<file path="src/rtl/alu_regfile_seq.sv">
// rtl/alu_regfile_seq.sv - register file with a three-state sequential ALU (IDLE/EXEC/WB)
// Optional feature macro: ALU_REGFILE_SEQ_MUL_EN turns op F into an unsigned multiply.
module alu_regfile_seq #(
    parameter int DATA_W = 8,
    parameter int NREGS  = 8
) (
    input  logic                     clk,
    input  logic                     rst,
    input  logic                     valid_in,
    input  logic                     load,
    input  logic                     cin,
    input  logic [3:0]               op,
    input  logic [$clog2(NREGS)-1:0] sel_a,
    input  logic [$clog2(NREGS)-1:0] sel_b,
    input  logic [$clog2(NREGS)-1:0] sel_d,
    input  logic [DATA_W-1:0]        data_in,
    output logic                     ready,
    output logic [DATA_W-1:0]        data_out,
    output logic [3:0]               flags,
    output logic                     done,
    output logic                     err
);

    localparam int AW  = $clog2(NREGS);
    localparam int MSB = DATA_W - 1;

    localparam logic [3:0] OP_ADD  = 4'h0;
    localparam logic [3:0] OP_ADC  = 4'h1;
    localparam logic [3:0] OP_SUB  = 4'h2;
    localparam logic [3:0] OP_SBC  = 4'h3;
    localparam logic [3:0] OP_AND  = 4'h4;
    localparam logic [3:0] OP_OR   = 4'h5;
    localparam logic [3:0] OP_XOR  = 4'h6;
    localparam logic [3:0] OP_NOT  = 4'h7;
    localparam logic [3:0] OP_SHL  = 4'h8;
    localparam logic [3:0] OP_SHR  = 4'h9;
    localparam logic [3:0] OP_ROL  = 4'hA;
    localparam logic [3:0] OP_ROR  = 4'hB;
    localparam logic [3:0] OP_PASS = 4'hC;
    localparam logic [3:0] OP_CMP  = 4'hD;
    localparam logic [3:0] OP_INC  = 4'hE;

    typedef enum logic [1:0] {
        S_IDLE = 2'd0,
        S_EXEC = 2'd1,
        S_WB   = 2'd2
    } state_t;

    state_t state;
    state_t state_nx;

    logic [DATA_W-1:0] regs [NREGS];
    logic [DATA_W-1:0] a_q;
    logic [DATA_W-1:0] b_q;
    logic [3:0]        op_q;
    logic [AW-1:0]     dst_q;
    logic              cin_q;

    logic [DATA_W-1:0] res;
    logic              c_f;
    logic              v_f;
    logic              illegal;
    logic              write_back;
    logic              carry_add;
    logic              borrow_sub;
    logic [DATA_W:0]   sum;
    logic [DATA_W:0]   diff;
    logic [DATA_W:0]   inc;
`ifdef ALU_REGFILE_SEQ_MUL_EN
    logic [2*DATA_W-1:0] prod;
`endif

    assign ready = (state == S_IDLE);

    always_ff @(posedge clk or posedge rst) begin
        if (rst) begin
            state <= S_IDLE;
        end else begin
            state <= state_nx;
        end
    end

    always_comb begin
        state_nx = state;
        case (state)
            S_IDLE: if (valid_in && !load) state_nx = S_EXEC;
            S_EXEC: state_nx = S_WB;
            S_WB:   state_nx = S_IDLE;
            default: state_nx = S_IDLE;
        endcase
    end

    // Carry-in only participates for the with-carry variants.
    always_comb begin
        carry_add  = (op_q == OP_ADC) ? cin_q : 1'b0;
        borrow_sub = (op_q == OP_SBC) ? cin_q : 1'b0;
        sum  = {1'b0, a_q} + {1'b0, b_q} + {{DATA_W{1'b0}}, carry_add};
        diff = {1'b0, a_q} - {1'b0, b_q} - {{DATA_W{1'b0}}, borrow_sub};
        inc  = {1'b0, a_q} + {{DATA_W{1'b0}}, 1'b1};
    end

`ifdef ALU_REGFILE_SEQ_MUL_EN
    assign prod = {{DATA_W{1'b0}}, a_q} * {{DATA_W{1'b0}}, b_q};
`endif

    always_comb begin
        res        = a_q;
        c_f        = 1'b0;
        v_f        = 1'b0;
        illegal    = 1'b0;
        write_back = 1'b1;
        case (op_q)
            OP_ADD, OP_ADC: begin
                res = sum[MSB:0];
                c_f = sum[DATA_W];
                v_f = (a_q[MSB] == b_q[MSB]) && (sum[MSB] != a_q[MSB]);
            end
            OP_SUB, OP_SBC, OP_CMP: begin
                res = diff[MSB:0];
                c_f = diff[DATA_W];
                v_f = (a_q[MSB] != b_q[MSB]) && (diff[MSB] != a_q[MSB]);
                write_back = (op_q != OP_CMP);
            end
            OP_AND:  res = a_q & b_q;
            OP_OR:   res = a_q | b_q;
            OP_XOR:  res = a_q ^ b_q;
            OP_NOT:  res = ~a_q;
            OP_SHL: begin
                res = {a_q[MSB-1:0], 1'b0};
                c_f = a_q[MSB];
            end
            OP_SHR: begin
                res = {1'b0, a_q[MSB:1]};
                c_f = a_q[0];
            end
            OP_ROL: begin
                res = {a_q[MSB-1:0], a_q[MSB]};
                c_f = a_q[MSB];
            end
            OP_ROR: begin
                res = {a_q[0], a_q[MSB:1]};
                c_f = a_q[0];
            end
            OP_PASS: res = a_q;
            OP_INC: begin
                res = inc[MSB:0];
                c_f = inc[DATA_W];
                v_f = !a_q[MSB] && inc[MSB];
            end
            default: begin
`ifdef ALU_REGFILE_SEQ_MUL_EN
                res = prod[MSB:0];
                c_f = |prod[2*DATA_W-1:DATA_W];
`else
                illegal    = 1'b1;
                write_back = 1'b0;
`endif
            end
        endcase
    end

    // CMP and illegal ops leave data_out alone; CMP still updates flags.
    always_ff @(posedge clk or posedge rst) begin
        if (rst) begin
            for (int i = 0; i < NREGS; i++) begin
                regs[i] <= '0;
            end
            a_q      <= '0;
            b_q      <= '0;
            op_q     <= '0;
            dst_q    <= '0;
            cin_q    <= 1'b0;
            data_out <= '0;
            flags    <= '0;
            done     <= 1'b0;
            err      <= 1'b0;
        end else begin
            done <= 1'b0;
            err  <= 1'b0;
            case (state)
                S_IDLE: begin
                    if (valid_in) begin
                        if (load) begin
                            regs[sel_d] <= data_in;
                        end else begin
                            a_q   <= regs[sel_a];
                            b_q   <= regs[sel_b];
                            op_q  <= op;
                            dst_q <= sel_d;
                            cin_q <= cin;
                        end
                    end
                end
                S_EXEC: begin
                    if (!illegal) begin
                        if (op_q != OP_CMP) begin
                            data_out <= res;
                        end
                        flags <= {c_f, (res == '0), res[MSB], v_f};
                    end
                end
                S_WB: begin
                    if (write_back) begin
                        regs[dst_q] <= data_out;
                    end
                    done <= 1'b1;
                    err  <= illegal;
                end
                default: ;
            endcase
        end
    end

endmodule

</file>
<file path="config.mk">
export PLATFORM = asap7
export DESIGN_NAME = alu_regfile_seq
export DESIGN_NICKNAME = d
export VERILOG_FILES = /design/src/rtl/alu_regfile_seq.sv
export SDC_FILE = /design/constraint.sdc
export NUM_CORES = 1
export LEC_CHECK = 0
export ABC_AREA = 1
export BUFFER_PORTS_ARGS = -buffer_cell BUFx3_ASAP7_75t_R
export CORE_MARGIN = 1
export CORE_UTILIZATION = 35
export CORNER = WC
export CTS_BUF_LIST = BUFx4_ASAP7_75t_R
export DETAILED_ROUTE_END_ITERATION = 8
export GPL_ROUTABILITY_DRIVEN = 0
export PLACE_DENSITY = 0.49
export SETUP_SLACK_MARGIN = 2.0
export SLEW_MARGIN = 20
export SYNTH_ARGS = -nofsm -noshare
export SYNTH_HDL_FRONTEND = slang
export SYNTH_SLANG_ARGS = --single-unit
</file>
<file path="constraint.sdc">
# times in ps, capacitances in fF
create_clock -name clk -period 940 [get_ports clk]
set_input_delay 47 -clock clk [delete_from_list [all_inputs] [get_ports clk]]
set_output_delay 47 -clock clk [all_outputs]
set_load 2 [all_outputs]
</file>
==> qor.yml, run 1 <==
run_status:
  status: "finished, final reports clean"
clock_network:
  path_clk_slew_ps: 50
  cts_root_buffer: "BUFx4"
  cts_sinks: 104
  cts_inserted_buffers: 9
  worstSkewPairLatency_ps: 104
  cts_buffer_depth: 2
  cts_tree: "done"
  cts_max_level: 3
global_route:
  grt_usage_pct: 9.66
  grt_pass1_vias: 8324
  grt_max_degree: 62
  grt_overflow: 0
  grt_pass1_wl_mm: 5.09
pwr:
  power_frac_seq_pct: 37.3
  internal_power_uw: 289
  p_clk_share_pct: 10.6
  p_switching_uw: 236
  p_total_uw: 526
  vdd_drop_max_mv: 0.780
  netSwitchingFraction_pct: 44.8
  leakage_uw: 1.21
  p_comb_share_pct: 52.2
  cellPowerDensity_nw_per_um2: 3860
sta:
  max_slew_margin_pct: 27.1
  finalHoldViolCount: 0
  finalWorstSetupSlack_ps: 155
  setup_viol: 0
  fmax_mhz: 1270
  min_period_ps: 785
  skew_ps: 9.58
  hold_ws_ps: 10.3
  fin_tns_setup_ps: 0
  worst_slew_pin_slew_ps: 233
  final_max_slew_viol_count: 0
  min_period_over_period_pct: 83.5
  grt_setup_unrepaired: "no"
logic_synthesis:
  ys.flop_type: "DFFASRHQNx1"
  ys_ff_latch: 104
  synth_warnings: 1
  synth_cell_types: 36
  synth.largest_area_cell: "DFFASRHQNx1"
  synth.most_common_cell: "AO21x1"
  avgSynthCellArea_um2: 0.125
  ys_async_sr_fraction_pct: 100
  syn-cell-area_um2: 126
  synth_commonest_cells: "164 x AO21x1, 125 x NAND2x1, 104 x DFFASRHQNx1, 100 x INVx1, 85 x NOR2x1"
  synthCells: 1009
  synth.top_cell.area_share_pct: 31.2
  synth_area_leaders: "DFFASRHQNx1 31%, AO21x1 11%, NAND2x1 8.7%, NOR2x1 5.9%, OA21x2 5.0%"
  ys_seq_area_share_pct: 31.2
routing:
  drc: 0
  routed-wl-m4_um: 250
  routed_wl_mm: 3.47
  drtAntennaViolNets: 0
  top_layer: "M5"
  dr.pass1.iters: 4
  wl_m2_mm: 1.44
  drtIter0Drc: 248
  num_vias: 9715
  drt-vias-per-instance: 7.62
  wire_per_inst_um: 2.72
  wl_m3_mm: 1.72
final_layout:
  layout.cells.non_filler: 1275
  area_growth_syn_to_layout_pct: 8.02
  fill_cells: 1885
  layout.nets: 1161
  drive_above_1_share_pct: 18.5
  multi_input_area_um2: 75.8
  area.sequential_um2: 39.4
  diodes: 0
die:
  die-area_um2: 440
  die_h_um: 21.0
  ios: 41
  initial_core_util_pct: 35.2
  core_um2: 358
  die_w_um: 21.0
  rows: 70
flow_run:
  drv_cap: 0
setup_path:
  cpMostUsedCell: "INVx1"
  crit_fanout: 7
  crit_path_start_kind: "register"
  cp.arrival_ps: 862
  crit_required_ps: 1017
  path_cells: "NAND2x2 -> INVx1 -> AND3x1 -> FAx1 -> INVx1 -> AND2x2 -> INVx1 -> AOI21x1 -> FAx1 -> INVx1 -> AOI211x1 -> NOR2x1 -> NAND2x1 -> AOI21x1 -> NOR2x1 -> NAND2x1 -> NOR2x1 -> NAND3x1 -> OAI21x1"
  crit_slowest_cell: "DFFASRHQNx1"
  crit_type: "register to register"
  endpoint_kind: "register"
  slowest_delay_ps: 162
  crit_family: "simple AND/OR/NAND/NOR gates"
  path_buf_inv: 4
place:
  port_buffers: 40
  dp_slack_ps: 163
  dp.cells: 1238
  place_hpwl_mm: 2.57
min_path:
  hold_path_class: "primary input to register"
layer usage:
| metal | vias to the layer above | GRT usage (%) |
|---|---|---|
| M1 | 3590 | - |
| M2 | 5588 | 23.6 |
| M3 | 491 | 19.6 |
| M4 | 46 | 1.89 |
| M5 | 0 | 1.99 |
| M6 | 0 | 0 |
| M7 | - | 0 |
flip-flops by register name (all words and copies together) (netlist names):
signal	cells
regs	64
cin_q	1
dst_q	3
op_q	4
err	1
state	2
flags	4
a_q	8
done	1
data_out	8
b_q	8
final timing paths:
| check | from | end | slack [ps] | cells past startpoint |
|---|---|---|---|---|
| setup / recovery | op_q[2]$_DFFE_PP0P_ | flags[2]$_DFFE_PP0P_ | 155 | 19 |
| hold / removal | data_in[1] | regs[57]$_DFFE_PP0P_ | 10 | 3 |
| setup reg to reg | op_q[2]$_DFFE_PP0P_ | flags[2]$_DFFE_PP0P_ | 155 | 19 |
| hold reg to reg | b_q[0]$_DFFE_PP0P_ | b_q[0]$_DFFE_PP0P_ | 101 | 1 |
| max in group asynchronous | rst | dst_q[0]$_DFFE_PP0P_ | 709 | 5 |
| min in group asynchronous | rst | err$_DFF_PP0_ | 18 | 4 |
per-stage QoR:
step | utilization [%] | instance area [um^2]
after global routing | 38.1 | 136
final | 38.1 | 136
after floorplan | - | 131
after CTS | 38.0 | 136
after detailed placement | 37.2 | 133
after global placement | 37.2 | 133
worst reg2reg max path, delay by kind of cell (launching register included):
kind | cells | stage delay [ps]
AND/OR/NAND/NOR | 9 | 279
AO/OA/AOI/OAI | 4 | 102
adder cells (fa/ha/maj) | 2 | 105
buffers and inverters | 4 | 112
flip-flops | 1 | 162
layout by cell type, fill, tap and decap left out, types with 33 or more instances in the layout:
cell type / count
TIEHIx1: 104
NOR2x1: 85
OAI22x1: 33
INVx1: 99
BUFx3: 40
AO21x1: 164
AND3x1: 33
OAI21x1: 43
AO32x1: 48
NAND2x1: 125
DFFASRHQNx1: 104
OA21x2: 62
cells by family (layout without fill, tap and decap cells):
kind of cell	Yosys count	count (layout)	share of synthesized area (%)
xor gates and xnor gates	12	12	1.55
AOI/OAI and AO/OA	390	390	32.6
DFF	104	104	31.2
buffers and inverters	174	197	8.65
other	1	104	0.0347
adders and majority gates	7	7	1.02
and+or+nand+nor	321	321	24.9
power groups by stage:
stage | Combinational [uW] | Clock [uW] | Sequential, uW
CTS | 275 | 56.6 | 196
floorplan | 244 | 0 | 185
global route | 289 | 59.8 | 200
finish | 274 | 55.6 | 196
detailed placement | 273 | 0 | 198
global placement | 272 | 0 | 199
layout make-up:
type / count / share of cell area [%]
Tap cell: 140 / 2.99
Clock inverter: 6 / 0.396
Sequential cell: 104 / 28.9
Timing Repair Buffer: 71 / 4.29
Inverter: 110 / 3.70
Clock buffer: 10 / 0.749
Multi-Input combinational cell: 730 / 55.6
Tie cell: 104 / 3.34
what timing repair did:
item                                   CTS  global route
hold buffers                            20             1
gates resized for setup                  0             0
endpoints found under the hold margin   58             1
setup buffers                            0             0
Power figures use the tool's default switching activity.
==> run 2, diff against run 1 <==
- ABC_AREA: 1 -> 0
- PLACE_DENSITY: 0.49 -> 0.51
- clock period: 940 -> 716 ps (I/O delays scaled with it)
==> run 2 against run 1 <==
Against the previous run: final cell count shrank 10%; synthesized cell count fell by 9.9%; first-iteration DRC count up 23%; fmax grew 12%; worst setup slack worse by 140 ps; clock skew fell by 0.61 ps; combinational power is 17% higher; worst hold slack lost 2.2 ps; critical path type unchanged; critical endpoint unchanged; largest power group unchanged.
==> qor.yml, run 2 <==
final_layout:
  fin_area_um2: 127
  layout.nets: 1034
  largest_register_ffs: 64
  drive_above_1_share_pct: 30.6
  diodes: 0
  most-common-layout-cells: "104 x DFFASRHQNx1, 104 x TIEHIx1, 103 x INVx1"
  area_growth_syn_to_layout_pct: 7.09
  top_register: "regs"
clock_network:
  cts_max_level: 3
  worstSkewPairLatency_ps: 103
  path_clk_slew_ps: 45
  cts_tree: "done"
  cts_inserted_buffers: 9
  cts_buffer_depth: 2
  cts_sinks: 104
  cts_root_buffer: "BUFx4"
sta:
  fmax_mhz: 1430
  hold_ws_ps: 8.15
  max_slew_margin_pct: 35.2
  min_period_ps: 699
  setup_viol: 0
  fin_tns_setup_ps: 0
  finalHoldViolCount: 0
  worst_slew_pin_slew_ps: 207
  finalWorstSetupSlack_ps: 17.3
  min_period_over_period_pct: 97.6
  grt_setup_unrepaired: "no"
  skew_ps: 8.97
  final_max_slew_viol_count: 0
place:
  place_hpwl_mm: 2.34
  port_buffers: 40
  dp_slack_ps: 18.9
  place_area_um2: 123
global_route:
  grt_usage_pct: 9.49
  grt_pass1_wl_mm: 4.83
  grt_max_degree: 57
  grt_pass1_vias: 8050
  grt_overflow: 0
setup_path:
  crit_fanout: 4
  endpoint_kind: "register"
  crit_type: "register to register"
  cp.arrival_ps: 772
  crit_required_ps: 789
  crit_path_start_kind: "register"
routing:
  drc: 0
  routed_wl_mm: 3.27
  wire_per_inst_um: 2.86
  dr.pass1.iters: 4
  drt-vias-per-instance: 8.32
  drtAntennaViolNets: 0
  num_vias: 9504
  drtIter0Drc: 305
logic_synthesis:
  syn-cell-area_um2: 118
  synth_area_leaders: "DFFASRHQNx1 33%, OA211x2 8.2%, NAND2x1 6.6%, BUFx2 6.1%, AO32x1 5.8%"
  synth.top_cell.area_share_pct: 33.3
  synth.largest_area_cell: "DFFASRHQNx1"
  ys_ff_latch: 104
  avgSynthCellArea_um2: 0.130
  synth_warnings: 1
  synth_cell_types: 49
  ys_async_sr_fraction_pct: 100
  synthCells: 909
  ys.flop_type: "DFFASRHQNx1"
  synth_commonest_cells: "104 x DFFASRHQNx1, 104 x INVx1, 99 x BUFx2, 90 x NAND2x1, 83 x OA211x2"
  ys_seq_area_share_pct: 33.3
pwr:
  power_frac_seq_pct: 37.6
  leakage_uw: 1.11
  p_comb_share_pct: 51.2
  internal_power_uw: 374
  vdd_drop_max_mv: 1.47
  netSwitchingFraction_pct: 40.2
  p_switching_uw: 252
  cellPowerDensity_nw_per_um2: 4950
  p_clk_share_pct: 11.2
die:
  rows: 67
  die-area_um2: 416
  initial_core_util_pct: 35.7
  die_h_um: 20.4
  die_w_um: 20.4
  ios: 41
  core_um2: 332
flow_run:
  drv_cap: 0
run_status:
  status: "finished, final reports clean"
min_path:
  hold_path_class: "primary input to asynchronous set/reset pin"
run 2: changes by cell type in the layout (fill, tap and decap cells not counted), sizes merged, moves of 14 or more:
cell,change
OR3,+39
AO22,+43
OAI21,-32
OAI22,-16
NAND3,-14
NOR2,-81
AO21,-130
BUF,+21
AOI21,-23
OA211,+83
OR2,+14
OA21,-31
NAND2,-43
run 2: final cells by class:
cell class,instances,area (um^2)
Inverter,106,4.78
Tap cell,134,3.91
Timing Repair Buffer,91,7.41
Tie cell,104,4.55
Clock inverter,5,0.394
Fill cell,1742,205
Sequential cell,104,39.4
Clock buffer,11,1.12
Multi-Input combinational cell,587,65.2
run 2: timing repair:
action / CTS / global route
setup buffers: 0 / 2
hold endpoints to repair: 73 / 1
setup endpoints to repair: 0 / 2
hold buffers: 27 / 1
resized for setup: 0 / 1
run 2: per-stage QoR:
stage	power, uW	utilization (%)	std cells
global placement	557	37.0	1096
CTS	629	38.1	1139
global route	654	38.2	1142
floorplan	532	-	1012
finish	628	38.2	1142
detailed placement	558	37.0	1096
run 2: metal layers:
| layer | global-route usage [%] | wire length, um |
|---|---|---|
| M4 | 2.22 | 281 |
| M5 | 1.15 | 30 |
| M6 | 0 | 0 |
| M3 | 18.8 | 1600 |
| M7 | 0 | 0 |
| M2 | 24.0 | 1360 |
run 2: kinds of logic after synthesis:
group	after synthesis	synth area share, %
XOR/XNOR	20	2.71
AND/OR/NAND/NOR	233	18.0
other	1	0.0369
buffers and inverters	217	11.7
flip-flops	104	33.3
adder cells (fa/ha/maj)	16	2.08
AO/OA/AOI/OAI	318	32.1
run 2: worst max-delay path, stage by stage (launching register included):
cell and delay (ps):
DFFASRHQNx1 128, NOR2x1 39, AND4x2 62, FAx1 29, INVx1 29, FAx1 42, MAJx2 58, MAJx2 56
XOR2x2 55, OA211x2 42, AND4x1 45, AND4x1 47, AO32x1 37
run 2: final timing paths:
kind / slack, ps / endpoint / cells after the start / startpoint
max: 17 / flags[2]$_DFFE_PP0P_ / 12 / op_q[0]$_DFFE_PP0P_
min: 8 / done$_DFF_PP0_ / 4 / rst
max reg2reg: 17 / flags[2]$_DFFE_PP0P_ / 12 / op_q[0]$_DFFE_PP0P_
min reg2reg: 87 / flags[3]$_DFFE_PP0P_ / 1 / flags[3]$_DFFE_PP0P_
max in group asynchronous: 499 / regs[59]$_DFFE_PP0P_ / 5 / rst
min in group clk: 10 / op_q[3]$_DFFE_PP0P_ / 4 / op[3]
run 2: power by group through the flow:
stage / clock network [uW] / logic, uW / registers [uW]
2_1_floorplan: 0 / 303 / 229
6_report: 70.3 / 321 / 236
4_1_cts: 72.3 / 320 / 236
5_1_grt: 76.3 / 337 / 240
3_5_place_dp: 0 / 317 / 241
3_3_place_gp: 0 / 317 / 240
==> run 3, diff against run 2 <==
- ABC_AREA: 0 -> 1
==> run 3 against run 2 <==
Against the previous run: worst hold slack worse by 1.6 ps; combinational power rose by 12%; worst setup slack better by 20 ps; critical path type unchanged; routed wire length grew 0.43%; clock power fell by 3.3%; register-to-register slack better by 20 ps; clock skew rose by 2.6 ps; highest routed layer unchanged; critical path depth rose by 7; sequential cell count did not move.
==> qor.yml, run 3 (same netlist as run 1, synthesis figures left out) <==
run_status:
  status: "finished, final reports clean"
pwr:
  leakage_uw: 1.25
  vdd_drop_max_mv: 1.31
  cellPowerDensity_nw_per_um2: 4960
final_layout:
  area_growth_syn_to_layout_pct: 9.52
  drive_above_1_share_pct: 20.4
  layout.nets: 1189
  fill_cells: 1932
  largest_register_ffs: 64
  most-common-layout-cells: "164 x AO21x1, 125 x NAND2x1, 104 x DFFASRHQNx1, 104 x TIEHIx1, 99 x INVx1"
  top_register: "regs"
  mostFrequentLayoutCell: "AO21x1"
  fin_area_um2: 138
  diodes: 0
sta:
  fmax_mhz: 1470
  finalHoldViolCount: 0
  skew_ps: 11.6
  grt_setup_unrepaired: "no"
  final_max_slew_viol_count: 0
  min_period_ps: 679
  max_slew_margin_pct: 25.4
  setup_viol: 0
  fin_tns_setup_ps: 0
  min_period_over_period_pct: 94.8
  worst_slew_pin_slew_ps: 239
setup_path:
  r2r-start: "op_q[2]$_DFFE_PP0P_"
  path_cells: "NAND2x2 -> INVx1 -> AND3x1 -> FAx1 -> INVx1 -> AND2x2 -> INVx1 -> AOI21x1 -> FAx1 -> INVx1 -> AOI211x1 -> NOR2x1 -> NAND2x1 -> AOI21x1 -> NOR2x1 -> NAND2x1 -> NOR2x1 -> NAND3x1 -> OAI21x1"
  crit-reg2reg-capture: "flags[2]$_DFFE_PP0P_"
  crit_fanout: 3
  crit_slowest_cell: "DFFASRHQNx1"
  crit_type: "register to register"
  slowest_delay_ps: 112
  cp.arrival_ps: 754
  crit_family: "simple AND/OR/NAND/NOR gates"
  critPathLaunch: "op_q[2]$_DFFE_PP0P_"
  crit_required_ps: 791
  critical_path_cell_count: 19
  r2r_slack_ps: 37
  cpMostUsedCell: "INVx1"
  crit_path_start_kind: "register"
  endpoint_kind: "register"
  reg2reg_depth: 19
  path_buf_inv: 4
routing:
  num_vias: 9651
  drtIter0Drc: 303
  wire_per_inst_um: 2.52
  drc: 0
  wl_m3_mm: 1.61
  routed_wl_mm: 3.28
  drt-vias-per-instance: 7.41
  wl_m2_mm: 1.38
  dr.pass1.iters: 4
  routed-wl-m4_um: 245
  drtAntennaViolNets: 0
clock_network:
  cts_tree: "done"
  path_clk_slew_ps: 48
  cts_max_level: 3
  worstSkewPairLatency_ps: 107
  postCtsResizedCells: 0
  cts_buffer_depth: 2
  cts_root_buffer: "BUFx4"
  cts_sinks: 104
  cts_inserted_buffers: 9
die:
  core_um2: 358
  initial_core_util_pct: 35.2
  die-area_um2: 440
  die_w_um: 21.0
  ios: 41
  die_h_um: 21.0
  rows: 70
place:
  place_hpwl_mm: 2.48
  place_area_um2: 134
  port_buffers: 40
global_route:
  grt_overflow: 0
  grt_pass1_wl_mm: 4.95
  grt_usage_pct: 9.15
  grt_pass1_vias: 8452
  grt_max_degree: 62
min_path:
  hold_path_class: "primary input to asynchronous set/reset pin"
flow_run:
  drv_cap: 0
run 3: final cells by class:
cell class	instances	area (um^2)	area share [%]
timing repair buffer	99	7.95	5.75
sequential	104	39.4	28.5
tap	140	4.08	2.95
clock buffer	9	0.919	0.665
tie	104	4.55	3.29
multi-input combinational	730	75.8	54.8
clock inverter	6	0.437	0.316
inverter	110	5.04	3.65
run 3: through the flow:
stage	setup slack (ps)	instances	total power, uW	hold WS, ps	util [%]
finish	37.1	1302	686	6.54	38.6
global route	3.29	1302	715	2.33	38.6
CTS	38.3	1297	687	3.00	38.5
detailed placement	41.7	1254	619	70.5	37.5
global placement	48.8	1254	618	70.8	37.5
floorplan	22.3	1112	563	46.4	-
run 3: timing repair:
item                      CTS  global route
hold endpoints to repair  102             5
setup buffers               0             0
hold buffers               28             5
run 3: worst max-delay path by stage:
stage,slack (ps),end
after floorplan,22,flags[2]$_DFFE_PP0P_
after global placement,49,flags[2]$_DFFE_PP0P_
after detailed placement,42,flags[2]$_DFFE_PP0P_
after CTS,38,flags[2]$_DFFE_PP0P_
after global routing,3,data_out[6]$_DFFE_PP0P_
final,37,flags[2]$_DFFE_PP0P_
run 3: layer usage:
layer / up-vias / GRT usage (%) / part of all wire (%)
M1: 3645 / - / -
M2: 5518 / 22.9 / 42
M3: 446 / 18.4 / 49
M4: 42 / 1.76 / 7.5
M5: 0 / 1.47 / 1.4
M6: 0 / 0 / 0
M7: - / 0 / 0
run 3: tightest hold or removal path: stages:
cell   delay, ps
BUFx2         23
BUFx3         24
BUFx2         30
INVx4         49
run 3: where the power goes:
group	switching, uW	internal (uW)	leakage [uW]
registers	61.6	196	0.255
logic	196	163	0.969
clock network	47.5	20.5	0.0212
